===== config.mk =====
export PLATFORM = ihp-sg13g2
export DESIGN_NAME = clk_div_monitor_flat
export DESIGN_NICKNAME = d
export VERILOG_FILES = /design/src/rtl/clk_div_monitor_if.sv /design/src/rtl/clk_div_monitor.sv /design/src/flat_wrapper.sv
export SDC_FILE = /design/constraint.sdc
export NUM_CORES = 1
export LEC_CHECK = 0
export BUFFER_PORTS_ARGS = -buffer_cell sg13g2_buf_1
export CORE_ASPECT_RATIO = 2
export CORE_MARGIN = 20
export CORE_UTILIZATION = 30
export CTS_CLUSTER_DIAMETER = 80
export DETAILED_ROUTE_END_ITERATION = 10
export PLACE_DENSITY = 0.61
export SKIP_LAST_GASP = 1
export SLEW_MARGIN = 20
export SYNTH_ARGS = -nofsm -noshare
export SYNTH_HDL_FRONTEND = slang
export SYNTH_SLANG_ARGS = --single-unit

===== constraint.sdc =====
create_clock -name clk -period 1.4 [get_ports clk]
set_clock_uncertainty 0.2 [all_clocks]
set_input_delay 0.07 -clock clk [delete_from_list [all_inputs] [get_ports clk]]
set_output_delay 0.07 -clock clk [all_outputs]
set_load 0.005 [all_outputs]

===== src/rtl/clk_div_monitor_if.sv =====
// Bundle between a divided-clock source and its receive-side monitor.
// The master drives the clock under test and enable; the slave reports measurements.
interface clk_div_monitor_if #(
   parameter int CNT_W = 8
);
   logic             clk_in;
   logic             en;
   logic [CNT_W-1:0] period;
   logic [CNT_W-1:0] high_time;
   logic             meas_valid;
   logic             locked;
   logic             err;
   logic             stuck;

   modport master (
      output clk_in, en,
      input  period, high_time, meas_valid, locked, err, stuck
   );

   modport slave (
      input  clk_in, en,
      output period, high_time, meas_valid, locked, err, stuck
   );
endinterface


===== src/rtl/clk_div_monitor.sv =====
// Measures a divided clock (period and high time) in reference-clock cycles,
// declares lock after consecutive in-spec periods, and flags mismatches and stalls.
module clk_div_monitor #(
   parameter int CNT_W       = 8,
   parameter int EXP_DIV     = 15,
   parameter int TOL         = 0,
   parameter int LOCK_CNT    = 4,
   parameter int TIMEOUT     = 64,
   parameter int SYNC_STAGES = 2
) (
   input  logic             clk,
   input  logic             rst,
   clk_div_monitor_if.slave mon
);

   typedef enum logic [1:0] {
      UNLOCKED = 2'd0,
      ACQ      = 2'd1,
      LOCKED   = 2'd2
   } state_e;

   localparam int               MCNT_W    = $clog2(LOCK_CNT + 1);
   localparam logic [CNT_W-1:0] CNT_MAX   = '1;
   localparam logic [CNT_W-1:0] CNT_ONE   = CNT_W'(1);
   localparam logic [CNT_W-1:0] TIMEOUT_C = CNT_W'(TIMEOUT);
   localparam logic [CNT_W-1:0] EXP_C     = CNT_W'(EXP_DIV);
   localparam logic [CNT_W-1:0] TOL_C     = CNT_W'(TOL);
   localparam logic [CNT_W-1:0] HALF_LO   = CNT_W'(EXP_DIV / 2);
   localparam logic [CNT_W-1:0] HALF_HI   = CNT_W'((EXP_DIV + 1) / 2);
   localparam logic [MCNT_W-1:0] LOCK_C   = MCNT_W'(LOCK_CNT);

   logic [SYNC_STAGES-1:0] sync_q, sync_d;
   logic                   s_dly_q, s_dly_d;
   logic [CNT_W-1:0]       cnt_q, cnt_d;
   logic [CNT_W-1:0]       hcnt_q, hcnt_d;
   logic [MCNT_W-1:0]      mcnt_q, mcnt_d;
   logic                   first_q, first_d;
   state_e                 state_q, state_d;
   logic [CNT_W-1:0]       period_q, period_d;
   logic [CNT_W-1:0]       high_time_q, high_time_d;
   logic                   meas_valid_q, meas_valid_d;
   logic                   locked_q, locked_d;
   logic                   err_q, err_d;
   logic                   stuck_q, stuck_d;

   logic             s;
   logic             rise;
   logic             arm;
   logic             valid;
   logic             timeout;
   logic [CNT_W-1:0] period_diff;
   logic             match;

   // SYNC_STAGES must be at least 2 for the shift below to be well formed
   assign sync_d  = {sync_q[SYNC_STAGES-2:0], mon.clk_in};
   assign s       = sync_q[SYNC_STAGES-1];
   assign s_dly_d = s;
   assign rise    = s & ~s_dly_q;

   assign arm         = mon.en & rise & first_q;
   assign valid       = mon.en & rise & ~first_q;
   assign timeout     = mon.en & ~rise & (cnt_q == TIMEOUT_C);
   assign period_diff = (cnt_q >= EXP_C) ? (cnt_q - EXP_C) : (EXP_C - cnt_q);
   assign match       = (period_diff <= TOL_C) && ((hcnt_q == HALF_LO) || (hcnt_q == HALF_HI));

   always_comb begin
      cnt_d  = cnt_q;
      hcnt_d = hcnt_q;
      if (!mon.en) begin
         cnt_d  = '0;
         hcnt_d = '0;
      end else if (rise) begin
         cnt_d  = CNT_ONE;
         hcnt_d = CNT_ONE;
      end else begin
         if (cnt_q != CNT_MAX) cnt_d = cnt_q + CNT_ONE;
         if (s && (hcnt_q != CNT_MAX)) hcnt_d = hcnt_q + CNT_ONE;
      end
   end

   always_ff @(posedge clk or negedge rst) begin
      if (!rst) begin
         state_q <= UNLOCKED;
         mcnt_q  <= '0;
         first_q <= 1'b1;
      end else begin
         state_q <= state_d;
         mcnt_q  <= mcnt_d;
         first_q <= first_d;
      end
   end

   // A disable or a stall sends the FSM back to UNLOCKED and re-arms the first flag
   always_comb begin
      state_d = state_q;
      mcnt_d  = mcnt_q;
      first_d = first_q;
      if (!mon.en || timeout) begin
         state_d = UNLOCKED;
         mcnt_d  = '0;
         first_d = 1'b1;
      end else if (arm) begin
         state_d = ACQ;
         mcnt_d  = '0;
         first_d = 1'b0;
      end else if (valid) begin
         case (state_q)
            ACQ: begin
               if (match) begin
                  mcnt_d = mcnt_q + 1'b1;
                  if (mcnt_d == LOCK_C) state_d = LOCKED;
               end else begin
                  mcnt_d = '0;
               end
            end
            LOCKED: begin
               if (!match) begin
                  state_d = ACQ;
                  mcnt_d  = '0;
               end
            end
            default: state_d = state_q;
         endcase
      end
   end

   always_comb begin
      meas_valid_d = valid;
      err_d        = valid & ~match & (state_q == LOCKED);
      locked_d     = (state_d == LOCKED);
      period_d     = valid ? cnt_q  : period_q;
      high_time_d  = valid ? hcnt_q : high_time_q;
      stuck_d      = stuck_q;
      if (!mon.en || rise) stuck_d = 1'b0;
      else if (timeout)    stuck_d = 1'b1;
   end

   always_ff @(posedge clk or negedge rst) begin
      if (!rst) begin
         sync_q       <= '0;
         s_dly_q      <= 1'b0;
         cnt_q        <= '0;
         hcnt_q       <= '0;
         period_q     <= '0;
         high_time_q  <= '0;
         meas_valid_q <= 1'b0;
         locked_q     <= 1'b0;
         err_q        <= 1'b0;
         stuck_q      <= 1'b0;
      end else begin
         sync_q       <= sync_d;
         s_dly_q      <= s_dly_d;
         cnt_q        <= cnt_d;
         hcnt_q       <= hcnt_d;
         period_q     <= period_d;
         high_time_q  <= high_time_d;
         meas_valid_q <= meas_valid_d;
         locked_q     <= locked_d;
         err_q        <= err_d;
         stuck_q      <= stuck_d;
      end
   end

   assign mon.period     = period_q;
   assign mon.high_time  = high_time_q;
   assign mon.meas_valid = meas_valid_q;
   assign mon.locked     = locked_q;
   assign mon.err        = err_q;
   assign mon.stuck      = stuck_q;

endmodule


===== src/flat_wrapper.sv =====
// flat-port wrapper written by rule: the top's interface ports become plain ports
module clk_div_monitor_flat 
#(
   parameter int CNT_W       = 8,
   parameter int EXP_DIV     = 15,
   parameter int TOL         = 0,
   parameter int LOCK_CNT    = 4,
   parameter int TIMEOUT     = 64,
   parameter int SYNC_STAGES = 2
)
  (clk, rst, mon_clk_in, mon_en, mon_period, mon_high_time, mon_meas_valid, mon_locked, mon_err, mon_stuck);
  clk_div_monitor_if #(.CNT_W(CNT_W)) mon_i ();
  input  logic clk;
  input  logic rst;
  input wire logic [$bits(mon_i.clk_in)-1:0] mon_clk_in;
  input wire logic [$bits(mon_i.en)-1:0] mon_en;
  output wire logic [$bits(mon_i.period)-1:0] mon_period;
  output wire logic [$bits(mon_i.high_time)-1:0] mon_high_time;
  output wire logic [$bits(mon_i.meas_valid)-1:0] mon_meas_valid;
  output wire logic [$bits(mon_i.locked)-1:0] mon_locked;
  output wire logic [$bits(mon_i.err)-1:0] mon_err;
  output wire logic [$bits(mon_i.stuck)-1:0] mon_stuck;
  assign mon_i.clk_in = mon_clk_in;
  assign mon_i.en = mon_en;
  assign mon_period = mon_i.period;
  assign mon_high_time = mon_i.high_time;
  assign mon_meas_valid = mon_i.meas_valid;
  assign mon_locked = mon_i.locked;
  assign mon_err = mon_i.err;
  assign mon_stuck = mon_i.stuck;
  clk_div_monitor #(.CNT_W(CNT_W), .EXP_DIV(EXP_DIV), .TOL(TOL), .LOCK_CNT(LOCK_CNT), .TIMEOUT(TIMEOUT), .SYNC_STAGES(SYNC_STAGES)) u_core (.clk(clk), .rst(rst), .mon(mon_i));
endmodule

**Word level (Yosys, flattened, before mapping)**

Cells that the tools add are included.

- Bits in read-only memories: 0
- Bits in latches: 0
- RAM bits: 0
- Register bits after elaboration: 45
- Logic and storage cells: 79
- Memories kept: 0

- Muxes and demuxes: 24
- Bitwise operators: 12
- Multipliers: 0
- Shifts and indexed selects: 0
- $add $sub $neg: 5
- Reductions and logical operators: 11
- Divide/modulo/power cells: 0
- Order comparisons: 2
- Equal/unequal tests: 12

Operators by type and width:

| kind | number |
|---|---|
| 8-bit two-way mux | 7 |
| 8-bit by 1-bit adder with 8-bit output (second input constant) | 2 |
| 8-bit != test (second input constant) | 2 |
| 3-bit two-way mux | 5 |
| 2-bit two-way mux | 6 |
| 1-bit AND | 8 |
| 8-bit by 3-bit == test with 1-bit output (second input constant) | 1 |
| 8-bit by 4-bit == test with 1-bit output (second input constant) | 1 |
| 8-bit by 7-bit == test with 1-bit output (second input constant) | 1 |
| 8-bit by 4-bit >= comparator with 1-bit output (second input constant) | 1 |
| 8-bit by 1-bit less-or-equal comparator with 1-bit output (second input constant) | 1 |
| 4-bit by 8-bit subtractor with 8-bit output (first input constant) | 1 |
| 8-bit by 4-bit subtractor with 8-bit output (second input constant) | 1 |
| 3-bit by 1-bit != test with 1-bit output (second input constant) | 2 |
| 3-bit case mux with 2 select lines | 1 |
| 2-bit == test (second input constant) | 2 |
| 1-bit two-way mux | 4 |
| 4-bit by 3-bit != test with 1-bit output (second input constant) | 1 |
| 1-bit inverter | 4 |
| 2-bit case mux with 2 select lines | 1 |
| 2-bit nonzero test | 2 |
| 4-bit nonzero test | 1 |
| 3-bit by 1-bit adder with 3-bit output (second input constant) | 1 |
| 3-bit == test (second input constant) | 1 |
| other kinds (6) | 9 |

**Depth between registers and ports, before layout**

Gate-level depths: netlist (run 1).

- Depth in word-level cells: 10
- Depth in mapped cells: 7

**Worst setup path after synthesis (run 1)**

No wires, ideal clock.

- Kind: register to register
- Start: reg u_core.sync_q[1]
- End: reg u_core.locked_q, in the netlist u_core.mon.locked
- Cell stages (with the launch flop): 7
- Required time: 1065 ps
- Slack: 88 ps
- Clock period less this slack: 1312 ps
- Arrival: 977 ps
- Cell sequence: dfrbpq_1 nor2b_2 nand3_1 buf_4 nor4_1 nor4_1 nor4_2

- Longest elaborated chain between the ends: 7

Ends and longest elaborated chain:

| what | RTL line | source |
|---|---|---|
| start, declared | clk_div_monitor.sv:32 | `logic [SYNC_STAGES-1:0] sync_q, sync_d;` |
| start signal, assigned | clk_div_monitor.sv:151 | `sync_q <= sync_d;` |
| 1-bit AND * | clk_div_monitor.sv:58 | `assign rise = s & ~s_dly_q;` |
| 1-bit AND / 1-bit inverter (equally long branches) | clk_div_monitor.sv:60, clk_div_monitor.sv:61, clk_div_monitor.sv:62 |  |
| 1-bit AND (on tied branches) | clk_div_monitor.sv:61, clk_div_monitor.sv:62 |  |
| 2-bit two-way mux / 1-bit AND (equally long branches) | clk_div_monitor.sv:106, clk_div_monitor.sv:62 |  |
| 2-bit two-way mux / 1-bit logical OR (equally long branches) | clk_div_monitor.sv:102, clk_div_monitor.sv:98 |  |
| 2-bit two-way mux * | clk_div_monitor.sv:98 | `if (!mon.en \|\| timeout) begin` |
| via u_core.state_d[0] | clk_div_monitor.sv:38 | `state_e state_q, state_d;` |
| 2-bit == test * | clk_div_monitor.sv:130 | `locked_d = (state_d == LOCKED);` |
| via u_core.locked_d | clk_div_monitor.sv:42 | `logic locked_q, locked_d;` |
| end signal, assigned | clk_div_monitor.sv:158 | `locked_q <= locked_d;` |
| end, declared | clk_div_monitor.sv:42 |  |

Mark *: on every way through the listed nets, which the timed path passes. The rest lies on a longest branch.
A chain may end at the register's enable or synchronous reset.

**Worst setup path after layout (run 1)**

- Start: reg u_core.cnt_q[2]
- End: reg u_core.locked_q, in the netlist u_core.mon.locked

- Longest elaborated chain between the ends: 10

Ends and longest elaborated chain:

| what | RTL line | source |
|---|---|---|
| start, declared | clk_div_monitor.sv:34 | `logic [CNT_W-1:0] cnt_q, cnt_d;` |
| start signal, assigned | clk_div_monitor.sv:153 | `cnt_q <= cnt_d;` |
| 4-bit by 8-bit subtractor with 8-bit output (tied with other cells) | clk_div_monitor.sv:63 | `assign period_diff = (cnt_q >= EXP_C) ? (cnt_q - EXP_C) : (EXP_C - cnt_q);` |
| 8-bit two-way mux | clk_div_monitor.sv:63 |  |
| 8-bit by 1-bit less-or-equal comparator with 1-bit output | clk_div_monitor.sv:64 | `assign match = (period_diff <= TOL_C) && ((hcnt_q == HALF_LO) \|\| (hcnt_q == HALF_HI));` |
| 1-bit logical AND | clk_div_monitor.sv:64 |  |
| 2-bit two-way mux (on tied branches) | clk_div_monitor.sv:117, clk_div_monitor.sv:109 |  |
| 2-bit case mux with 2 select lines | clk_div_monitor.sv:107 | `case (state_q)` |
| 2-bit two-way mux | clk_div_monitor.sv:106 | `end else if (valid) begin` |
| 2-bit two-way mux | clk_div_monitor.sv:102 | `end else if (arm) begin` |
| 2-bit two-way mux * | clk_div_monitor.sv:98 |  |
| 2-bit == test * | clk_div_monitor.sv:130 |  |
| via u_core.locked_d | clk_div_monitor.sv:42 |  |

Marks and branches as above.

==> flow_metrics.py, run 1 <==
metrics = {
    "clocking": {
        "cts_made_buffers": 9,
        "root_buffer": "buf_8",
        "htreeDepth": 3,
        "tritoncts": "done",
        "clkLatencyLatePin_ns": 0.17,
        "clockBufferDepth": 2,
        "cts_sinks": 45,
        "clk_transition_reported_paths_ns": 0.03,
    },
    "synthesis": {
        "synth.cell_area_mm2": 0.00373,
        "post-synth-top-count-cell": "dfrbpq_1",
        "ys.flop_type": "dfrbpq_1",
        "synthTopCellsByCount": "45 x dfrbpq_1, 18 x nor2_1, 13 x a21oi_1",
        "synthTopCellsByArea": "dfrbpq_1 59%, mux2_1 5.4%, nor2_1 3.5%, a21oi_1 3.2%, o21ai_1 2.9%",
        "yosys.area.top_type": "dfrbpq_1",
        "ys_warn_count": 1,
        "ys_ff_latch": 45,
        "syn_nets": 198,
        "synth.top_cell.area_share_pct": 59.1,
        "yosysSeqAreaShare_pct": 59.1,
        "syn-mean-instance-area_um2": 19.2,
        "synthCells": 194,
        "synth.distinct_cells": 29,
    },
    "critical_path": {
        "cp_data_required_time_ns": 1.24,
        "start_kind": "flip-flop",
        "worstPathArrival_ns": 1.19,
        "crit_path_end_kind": "flip-flop",
        "worst-r2r-setup-slack_ns": 0.04,
        "path_class": "reg -> reg",
        "critPathMaxFanout": 3,
    },
    "finish": {
        "nFillCells": 780,
        "fin_nets": 278,
        "design_area_mm2": 0.00461,
        "multiInputGateArea_mm2": 0.00147,
        "fin_cells": 275,
        "areaGrowthSynthToFinish_pct": 23.5,
        "num_antenna_cells": 0,
        "seqCellArea_mm2": 0.00220,
        "post-route-util_pct": 38.0,
        "drive_above_1_share_pct": 13.8,
    },
    "grt": {
        "track_usage_pct": 4.33,
        "grt_pass1_vias": 1620,
        "grt_max_degree": 9,
        "grt_antenna_before_repair": 0,
        "overflow": 0,
        "grt_pass1_wl_mm": 10.8,
    },
    "drt": {
        "drt_iter0_drc": 102,
        "drtPass1Iterations": 4,
        "final_antenna_net_count": 0,
        "wirelength_mm": 6.95,
        "via_per_inst": 6.10,
        "vias": 1678,
        "drc_errors": 0,
        "avgRoutedWirePerCell_um": 25.3,
    },
    "timing": {
        "setup_ws_ns": 0.0440,
        "whs_ns": 0.0484,
        "finalSetupViolCount": 0,
        "slew_headroom_pct": 88.9,
        "finalCritPeriodShare_pct": 96.9,
        "fmax_mhz": 737,
        "fanout_violations": 0,
        "finalCriticalPeriod_ns": 1.36,
        "tns_ns": 0,
        "finalHoldViolCount": 0,
        "tightest_slew_ns": 0.279,
        "finalMaxSlewViolations": 0,
        "rsz0062_at_grt": "true",
    },
    "die": {
        "ioPinCount": 24,
        "die_h_um": 198,
        "die_w_um": 119,
        "fp.dieArea_mm2": 0.0235,
        "initial_core_util_pct": 30.8,
        "well_tap_count": 0,
        "coreArea_mm2": 0.0121,
        "num_rows": 41,
    },
    "power": {
        "p_seq_share_pct": 65.9,
        "p_int_mw": 2.33,
        "p_clk_share_pct": 29.2,
        "p_leak_nw": 489,
        "total_power_mw": 2.74,
        "power_density_mw_per_mm2": 594,
        "switching_share_pct": 14.8,
        "ir_drop_v": 0.0102,
        "power_frac_comb_pct": 4.9,
        "netSwitchingPower_mw": 0.406,
    },
    "run": {
        "max_cap_violations": 0,
    },
    "place": {
        "dp_slack_ns": 0.0558,
        "post_dp_cell_area_mm2": 0.00427,
        "hpwlAfterDp_mm": 5.58,
        "portBuffers": 23,
        "placedCellCount": 257,
        "place_congestion": 0.468,
    },
    "worst_hold_path": {
        "hold_class": "in -> async",
    },
    "status": {
        "outcome": "finished, final reports clean",
    },
}
==> final timing paths <==
| kind | from | end | cells after the start |
|---|---|---|---|
| worst max-delay path | u_core.cnt_q[2] | u_core.mon.locked | 6 |
| worst min-delay path | rst | u_core.mon.period[5] | 1 |
| worst max register to register | u_core.cnt_q[2] | u_core.mon.locked | 6 |
| worst min register to register | u_core.mon.high_time[3] | u_core.mon.high_time[3] | 2 |
| max in group asynchronous | rst | u_core.cnt_q[2] | 2 |
| min in group clk | u_core.mon.high_time[3] | u_core.mon.high_time[3] | 2 |
==> cell type report <==
class | instances | share of cell area [%]
sequential | 45 | 47.8
clock inverter | 3 | 0.354
clock buffer | 9 | 4.61
timing repair buffer | 73 | 14.1
multi-input combinational | 135 | 31.9
inverter | 10 | 1.18
==> metal layers <==
| layer | vias to the layer above | global-route usage, % | wire length, µm |
|---|---|---|---|
| Metal1 | 888 | - | - |
| Metal2 | 754 | 13.0 | 4370 |
| Metal3 | 36 | 5.12 | 2330 |
| Metal4 | 0 | 0.162 | 247 |
| Metal5 | - | 0 | 0 |
==> critical path: stages (launching register included) <==
cell,delay (ns)
dfrbpq_1,0.19
and4_1,0.18
nand4_1,0.15
buf_2,0.13
nor3_1,0.11
a21oi_2,0.10
nor4_2,0.14
==> cells in the final DEF (no fill, tap or decap), drive strengths merged, types with 5 or more instances in the layout <==
cell type	netlist	routed
dfrbpq	45	45
nand4	8	8
nor4	7	7
o21ai	12	12
nand3	9	9
mux2	12	12
nor2b	6	6
nor3	8	8
inv	10	13
and2	7	7
xor2	5	5
buf	4	79
nor2	18	18
a21oi	13	13
nand2	11	11
==> timing repair <==
item                       4_1_cts  5_1_grt
setup endpoints to repair        0        7
hold buffers                     3        0
hold endpoints to repair         5        0
gates resized for setup          0        6
setup buffers                    0        3
==> state kept, by name, indices dropped and copies added (netlist names) <==
signal	count
u_core.mon.period	8
u_core.mon.meas_valid	1
u_core.sync_q	2
u_core.mon.err	1
u_core.mon.stuck	1
u_core.mcnt_q	3
u_core.state_q	2
u_core.cnt_q	8
u_core.mon.high_time	8
u_core.hcnt_q	8
u_core.first_q	1
u_core.mon.locked	1
u_core.s_dly_q	1
==> kinds of logic (layout without fill, tap and decap cells) <==
kind of cell              count (synthesis)  count (layout)  share of synthesized area (%)
DFF                                      45              45                           59.1
muxes                                    12              12                           5.89
and+or+nand+nor                          87              87                           22.6
AOI/OAI and AO/OA                        29              29                           7.29
xor gates and xnor gates                  7               7                           2.72
buffers and inverters                    14              95                           2.43
==> power by group through the flow <==
stage                     clock [mW]  combinational, mW  sequential, mW
after global routing           0.870              0.147            1.81
after global placement             0              0.127            1.82
final                          0.801              0.133            1.80
after detailed placement           0              0.129            1.82
after CTS                      0.817              0.134            1.81
after floorplan                    0             0.0467            1.82
(Power assumes the default switching activity.)
==> run 2: changes to the inputs <==
--- a/config.mk
+++ b/config.mk
@@ -6,4 +6,5 @@
 export NUM_CORES = 1
 export LEC_CHECK = 0
+export ABC_AREA = 1
 export BUFFER_PORTS_ARGS = -buffer_cell sg13g2_buf_1
 export CORE_ASPECT_RATIO = 2
==> constraint.sdc (replaced) <==
create_clock -name clk -period 1.2 [get_ports clk]
set_clock_uncertainty 0.2 [all_clocks]
set_input_delay 0.24 -clock clk [delete_from_list [all_inputs] [get_ports clk]]
set_output_delay 0.24 -clock clk [all_outputs]
set_load 0.005 [all_outputs]
==> run 2 against run 1 <==
The run now ends with setup timing unresolved. Register-to-register slack got worse by 0.11 ns. Via count increased by 11%. First-iteration DRC count decreased by 18%. Combinational power increased by 96%. Clock power increased by 16%. Critical path depth increased by 4. Sequential share of layout area decreased by 5.0 points. Synthesized cell count increased by 22%. Global-route usage increased by 0.11 points. Wire length increased by 5.1%. Core utilization increased by 3.9 points.
==> flow_metrics.py, run 2 <==
metrics = {
    "timing": {
        "whs_ns": 0.0836,
        "setup_ws_ns": -0.0627,
        "finalMaxSlewViolations": 0,
        "finalCriticalPeriod_ns": 1.26,
        "rsz0062_at_grt": "true",
        "fanout_violations": 0,
        "tns_ns": -0.636,
        "finalHoldViolCount": 0,
        "fmax_mhz": 792,
        "slew_headroom_pct": 93.5,
        "finalCritPeriodShare_pct": 105,
        "finalSetupViolCount": 15,
        "tightest_slew_ns": 0.164,
    },
    "finish": {
        "fin_nets": 358,
        "layout_common_cells": "84 x buf_1, 38 x dfrbpq_1, 30 x nand2_1, 29 x inv_1, 22 x nand2_2",
        "areaGrowthSynthToFinish_pct": 35.3,
        "drive_above_1_share_pct": 28.5,
        "mostFrequentLayoutCell": "buf_1",
        "num_antenna_cells": 0,
        "post-route-util_pct": 41.9,
        "design_area_mm2": 0.00518,
    },
    "clocking": {
        "root_buffer": "buf_8",
        "clockBufferDepth": 2,
        "cts_made_buffers": 9,
        "tritoncts": "done",
        "cts_sinks": 45,
        "clkLatencyLatePin_ns": 0.17,
        "clk_transition_reported_paths_ns": 0.03,
        "htreeDepth": 3,
    },
    "die": {
        "die_h_um": 200,
        "ioPinCount": 24,
        "fp.dieArea_mm2": 0.0239,
        "well_tap_count": 0,
        "coreArea_mm2": 0.0123,
        "num_rows": 41,
        "die_w_um": 120,
        "initial_core_util_pct": 31.0,
    },
    "grt": {
        "overflow": 0,
        "grt_antenna_before_repair": 0,
        "grt_max_degree": 9,
        "track_usage_pct": 4.43,
        "grt_pass1_vias": 1836,
        "grt_pass1_wl_mm": 11.4,
    },
    "drt": {
        "wirelength_mm": 7.31,
        "via_per_inst": 5.23,
        "vias": 1858,
        "drc_errors": 0,
        "drt_iter0_drc": 84,
        "drtPass1Iterations": 4,
        "avgRoutedWirePerCell_um": 20.6,
        "final_antenna_net_count": 0,
    },
    "power": {
        "power_frac_comb_pct": 7.7,
        "p_clk_share_pct": 27.4,
        "p_leak_nw": 467,
        "total_power_mw": 3.40,
        "p_int_mw": 2.85,
        "netSwitchingPower_mw": 0.551,
        "switching_share_pct": 16.2,
        "power_density_mw_per_mm2": 657,
        "ir_drop_v": 0.00604,
        "p_seq_share_pct": 64.9,
    },
    "synthesis": {
        "synthTopCellsByArea": "dfrbpq_1 58%, nand2_1 8.5%, nor2_1 5.5%, a21oi_1 5.5%, inv_1 4.4%",
        "synth.distinct_cells": 22,
        "syn-mean-instance-area_um2": 16.2,
        "synthCells": 236,
        "yosysSeqAreaShare_pct": 57.6,
        "syn_nets": 240,
        "ys.flop_type": "dfrbpq_1",
        "ys_ff_latch": 45,
        "yosys.area.top_type": "dfrbpq_1",
        "synthTopCellsByCount": "45 x dfrbpq_1, 45 x nand2_1, 31 x inv_1",
        "synth.cell_area_mm2": 0.00383,
        "ys_warn_count": 1,
        "synth.top_cell.area_share_pct": 57.6,
    },
    "status": {
        "outcome": "complete, but fails checks",
        "violations": "setup timing",
    },
    "place": {
        "hpwlAfterDp_mm": 5.66,
        "portBuffers": 23,
        "place_congestion": 0.466,
        "post_dp_cell_area_mm2": 0.00458,
    },
    "critical_path": {
        "start_kind": "flip-flop",
        "cp_data_required_time_ns": 1.06,
        "crit_slowest_cell": "dfrbpq_2",
        "path_buf_inv": 0,
        "crit_path_end_kind": "flip-flop",
        "path_delay_family": "simple AND/OR/NAND/NOR gates",
        "critPathMaxFanout": 6,
        "path_cells": "nand2_2, nor2b_2, nand2_2, nor2b_2, nand2_2, nor2b_2, a21oi_2, nor2_2, nand2_1, nand2_1",
        "slowest_delay_ns": 0.20,
        "path_class": "reg -> reg",
        "worstPathArrival_ns": 1.12,
    },
    "run": {
        "max_cap_violations": 0,
    },
    "worst_hold_path": {
        "hold_class": "in -> async",
    },
}
run 2: cell families (layout without fill, tap and decap cells):
logic type             after synthesis  count (layout)  share of synthesized area (%)
multiplexers                         7               7                           3.32
AND/OR/NAND/NOR                    113             113                           24.5
XOR/XNOR                             3               3                           1.14
AO/OA/AOI/OAI                       34              34                           8.29
flip-flops                          45              45                           57.6
buffers and inverters               34             153                           5.12
run 2: layer usage:
layer	track usage [%]	routed length [µm]	up-vias
Metal1	-	-	1028
Metal2	13.5	4890	813
Metal3	5.24	2360	17
Metal4	0	60	0
Metal5	0	0	-
run 2: cell type report:
cell class,instances,area [µm²]
inverter,31,181
fill,804,7170
clock buffer,9,212
multi-input combinational,157,1610
sequential,45,2220
clock inverter,3,16.3
timing repair buffer,110,940
run 2: final timing paths:
kind	start	end	slack (ns)	cells past startpoint
max reg2reg	u_core.hcnt_q[1]	u_core.hcnt_q[1]	-0.06	10
max	u_core.hcnt_q[1]	u_core.hcnt_q[1]	-0.06	10
min reg2reg	u_core.mon.high_time[3]	u_core.mon.high_time[3]	0.10	2
min	rst	u_core.sync_q[0]	0.08	1
max in group asynchronous	rst	u_core.hcnt_q[4]	0.41	3
min in group clk	u_core.mon.high_time[3]	u_core.mon.high_time[3]	0.10	2
run 2: power by group through the flow:
| stage | Clock [mW] | Sequential, mW | Combinational, mW |
|---|---|---|---|
| floorplan | 0 | 2.22 | 0.0942 |
| global placement | 0 | 2.22 | 0.239 |
| detailed placement | 0 | 2.23 | 0.242 |
| CTS | 0.959 | 2.21 | 0.256 |
| global route | 1.01 | 2.22 | 0.296 |
| finish | 0.932 | 2.21 | 0.261 |
run 2: per-stage QoR:
stage                     cells  setup slack, ns
after floorplan             236          0.00400
after global placement      330           -0.100
after detailed placement    330           -0.130
after CTS                   353          -0.0412
after global routing        355           -0.137
final                       355          -0.0627
run 2: timing repair:
| item | CTS | global route |
|---|---|---|
| hold endpoints to repair | 2 | 0 |
| pin swaps | 13 | 18 |
| setup buffers | 9 | 7 |
| hold buffers | 2 | 0 |
| gates resized for setup | 36 | 26 |
| endpoints found under the setup margin | 24 | 34 |
==> run 3: changes to the inputs <==
- CORE_ASPECT_RATIO: 2 -> 1.25
==> run 3 against run 2 <==
The run still ends with setup timing unresolved. Cell count rose by 1.1%. Total power fell by 10%. Die area fell by 2.1%. Highest routed layer unchanged.
==> flow_metrics.py, run 3 (same netlist as run 2, synthesis figures left out) <==
metrics = {
    "status": {
        "outcome": "complete, but fails checks",
        "violations": "setup timing",
    },
    "clocking": {
        "tritoncts": "done",
        "cts_made_buffers": 9,
        "clkLatencyLatePin_ns": 0.24,
        "clk_transition_reported_paths_ns": 0.05,
        "root_buffer": "buf_4",
        "htreeDepth": 3,
        "cts_sinks": 45,
        "clockBufferDepth": 2,
    },
    "timing": {
        "tightest_slew_ns": 0.177,
        "setup_ws_ns": -0.0852,
        "finalCriticalPeriod_ns": 1.29,
        "fanout_violations": 0,
        "finalMaxSlewViolations": 0,
        "fmax_mhz": 778,
        "slew_headroom_pct": 92.9,
        "rsz0062_at_grt": "true",
        "tns_ns": -0.558,
        "finalHoldViolCount": 0,
        "finalSetupViolCount": 13,
        "finalCritPeriodShare_pct": 107,
    },
    "die": {
        "initial_core_util_pct": 31.4,
        "fp.dieArea_mm2": 0.0235,
        "die_h_um": 166,
        "num_rows": 32,
        "ioPinCount": 24,
        "die_w_um": 141,
        "well_tap_count": 0,
        "coreArea_mm2": 0.0122,
    },
    "finish": {
        "nFillCells": 776,
        "layout_common_cells": "90 x buf_1, 38 x dfrbpq_1, 28 x nand2_2, 27 x inv_1, 24 x nand2_1",
        "areaGrowthSynthToFinish_pct": 34.4,
        "num_antenna_cells": 0,
        "post-route-util_pct": 42.2,
        "fin_nets": 362,
        "drive_above_1_share_pct": 27.3,
        "seqCellArea_mm2": 0.00222,
        "multiInputGateArea_mm2": 0.00158,
        "mostFrequentLayoutCell": "buf_1",
    },
    "critical_path": {
        "path_class": "reg -> reg",
        "start_kind": "flip-flop",
        "reg2reg_depth": 11,
        "critPathMaxFanout": 4,
        "crit_path_end_kind": "flip-flop",
        "worstPathArrival_ns": 1.21,
        "cp_data_required_time_ns": 1.12,
        "r2r_start": "u_core.hcnt_q[1]",
        "crit_path_start": "u_core.hcnt_q[1]",
    },
    "grt": {
        "grt_pass1_wl_mm": 10.8,
        "grt_max_degree": 9,
        "track_usage_pct": 4.14,
        "grt_pass1_vias": 1833,
        "grt_antenna_before_repair": 0,
        "overflow": 0,
    },
    "drt": {
        "dr_wl_metal4_um": 135,
        "drtPass1Iterations": 4,
        "wl_metal2_mm": 4.08,
        "via_per_inst": 5.09,
        "drt_iter0_drc": 91,
        "wirelength_mm": 6.90,
        "wl_metal3_mm": 2.68,
        "final_antenna_net_count": 0,
        "drc_errors": 0,
        "avgRoutedWirePerCell_um": 19.2,
        "vias": 1826,
    },
    "worst_hold_path": {
        "hold_depth": 2,
        "min_from": "u_core.mon.period[4]",
        "hold_class": "reg -> reg",
    },
    "place": {
        "place_congestion": 0.476,
        "dp_slack_ns": -0.106,
        "hpwlAfterDp_mm": 5.03,
        "portBuffers": 23,
    },
    "power": {
        "ir_drop_v": 0.00478,
        "power_density_mw_per_mm2": 595,
        "p_leak_nw": 462,
    },
    "run": {
        "max_cap_violations": 0,
    },
}
-- run 3: final timing paths --
kind	endpoint	slack, ns
setup / recovery	u_core.hcnt_q[4]	-0.09
hold / removal	u_core.mon.period[4]	0.10
setup reg to reg	u_core.hcnt_q[4]	-0.09
hold reg to reg	u_core.mon.period[4]	0.10
max in group asynchronous	u_core.mon.period[0]	0.43
min in group asynchronous	u_core.mon.stuck	0.11
-- run 3: through the flow --
step | hold slack (ns) | total power [mW] | instance area (µm²) | std cells
2_1_floorplan | -0.0164 | 2.32 | 3830 | 236
3_5_place_dp | -0.0158 | 2.46 | 4570 | 320
6_report | 0.103 | 3.06 | 5140 | 359
4_1_cts | 0.0970 | 3.08 | 4950 | 351
5_1_grt | 0.105 | 3.18 | 5140 | 359
3_3_place_gp | -0.0157 | 2.46 | 4570 | 320
-- run 3: repair_timing --
action                     4_1_cts  5_1_grt
pin swaps                       10        9
hold endpoints to repair         2        0
resized for setup               22       33
setup buffers                   19        9
hold buffers                     2        0
setup endpoints to repair       18       29
gates cloned                     0        0
-- run 3: cell type report --
cell class | count | area share [%]
Inverter | 31 | 3.60
Clock inverter | 3 | 0.317
Multi-Input combinational cell | 157 | 30.8
Sequential cell | 45 | 43.1
Timing Repair Buffer | 114 | 19.6
Clock buffer | 9 | 2.54
-- run 3: power breakdown --
group          total [mW]  switching, mW  internal (mW)
clock network       0.605          0.322          0.283
registers            2.20         0.0332           2.16
logic               0.259          0.133          0.126
-- run 3: routing by layer --
| layer | part of all wire [%] | GRT usage [%] |
|---|---|---|
| Metal2 | 59 | 10.9 |
| Metal3 | 39 | 6.09 |
| Metal4 | 2.0 | 0.117 |
| Metal5 | 0 | 0 |
-- run 3: worst max-delay path: stages (launching register included) --
cell and delay, ns:
dfrbpq_2 0.21, nand2_2 0.06, nor2b_2 0.07, nand2_2 0.06, nor2b_2 0.08, nand2_2 0.06
nor2b_2 0.07, a21oi_2 0.08, nor2_2 0.09, buf_2 0.11, nand2_2 0.06, nand2_2 0.03
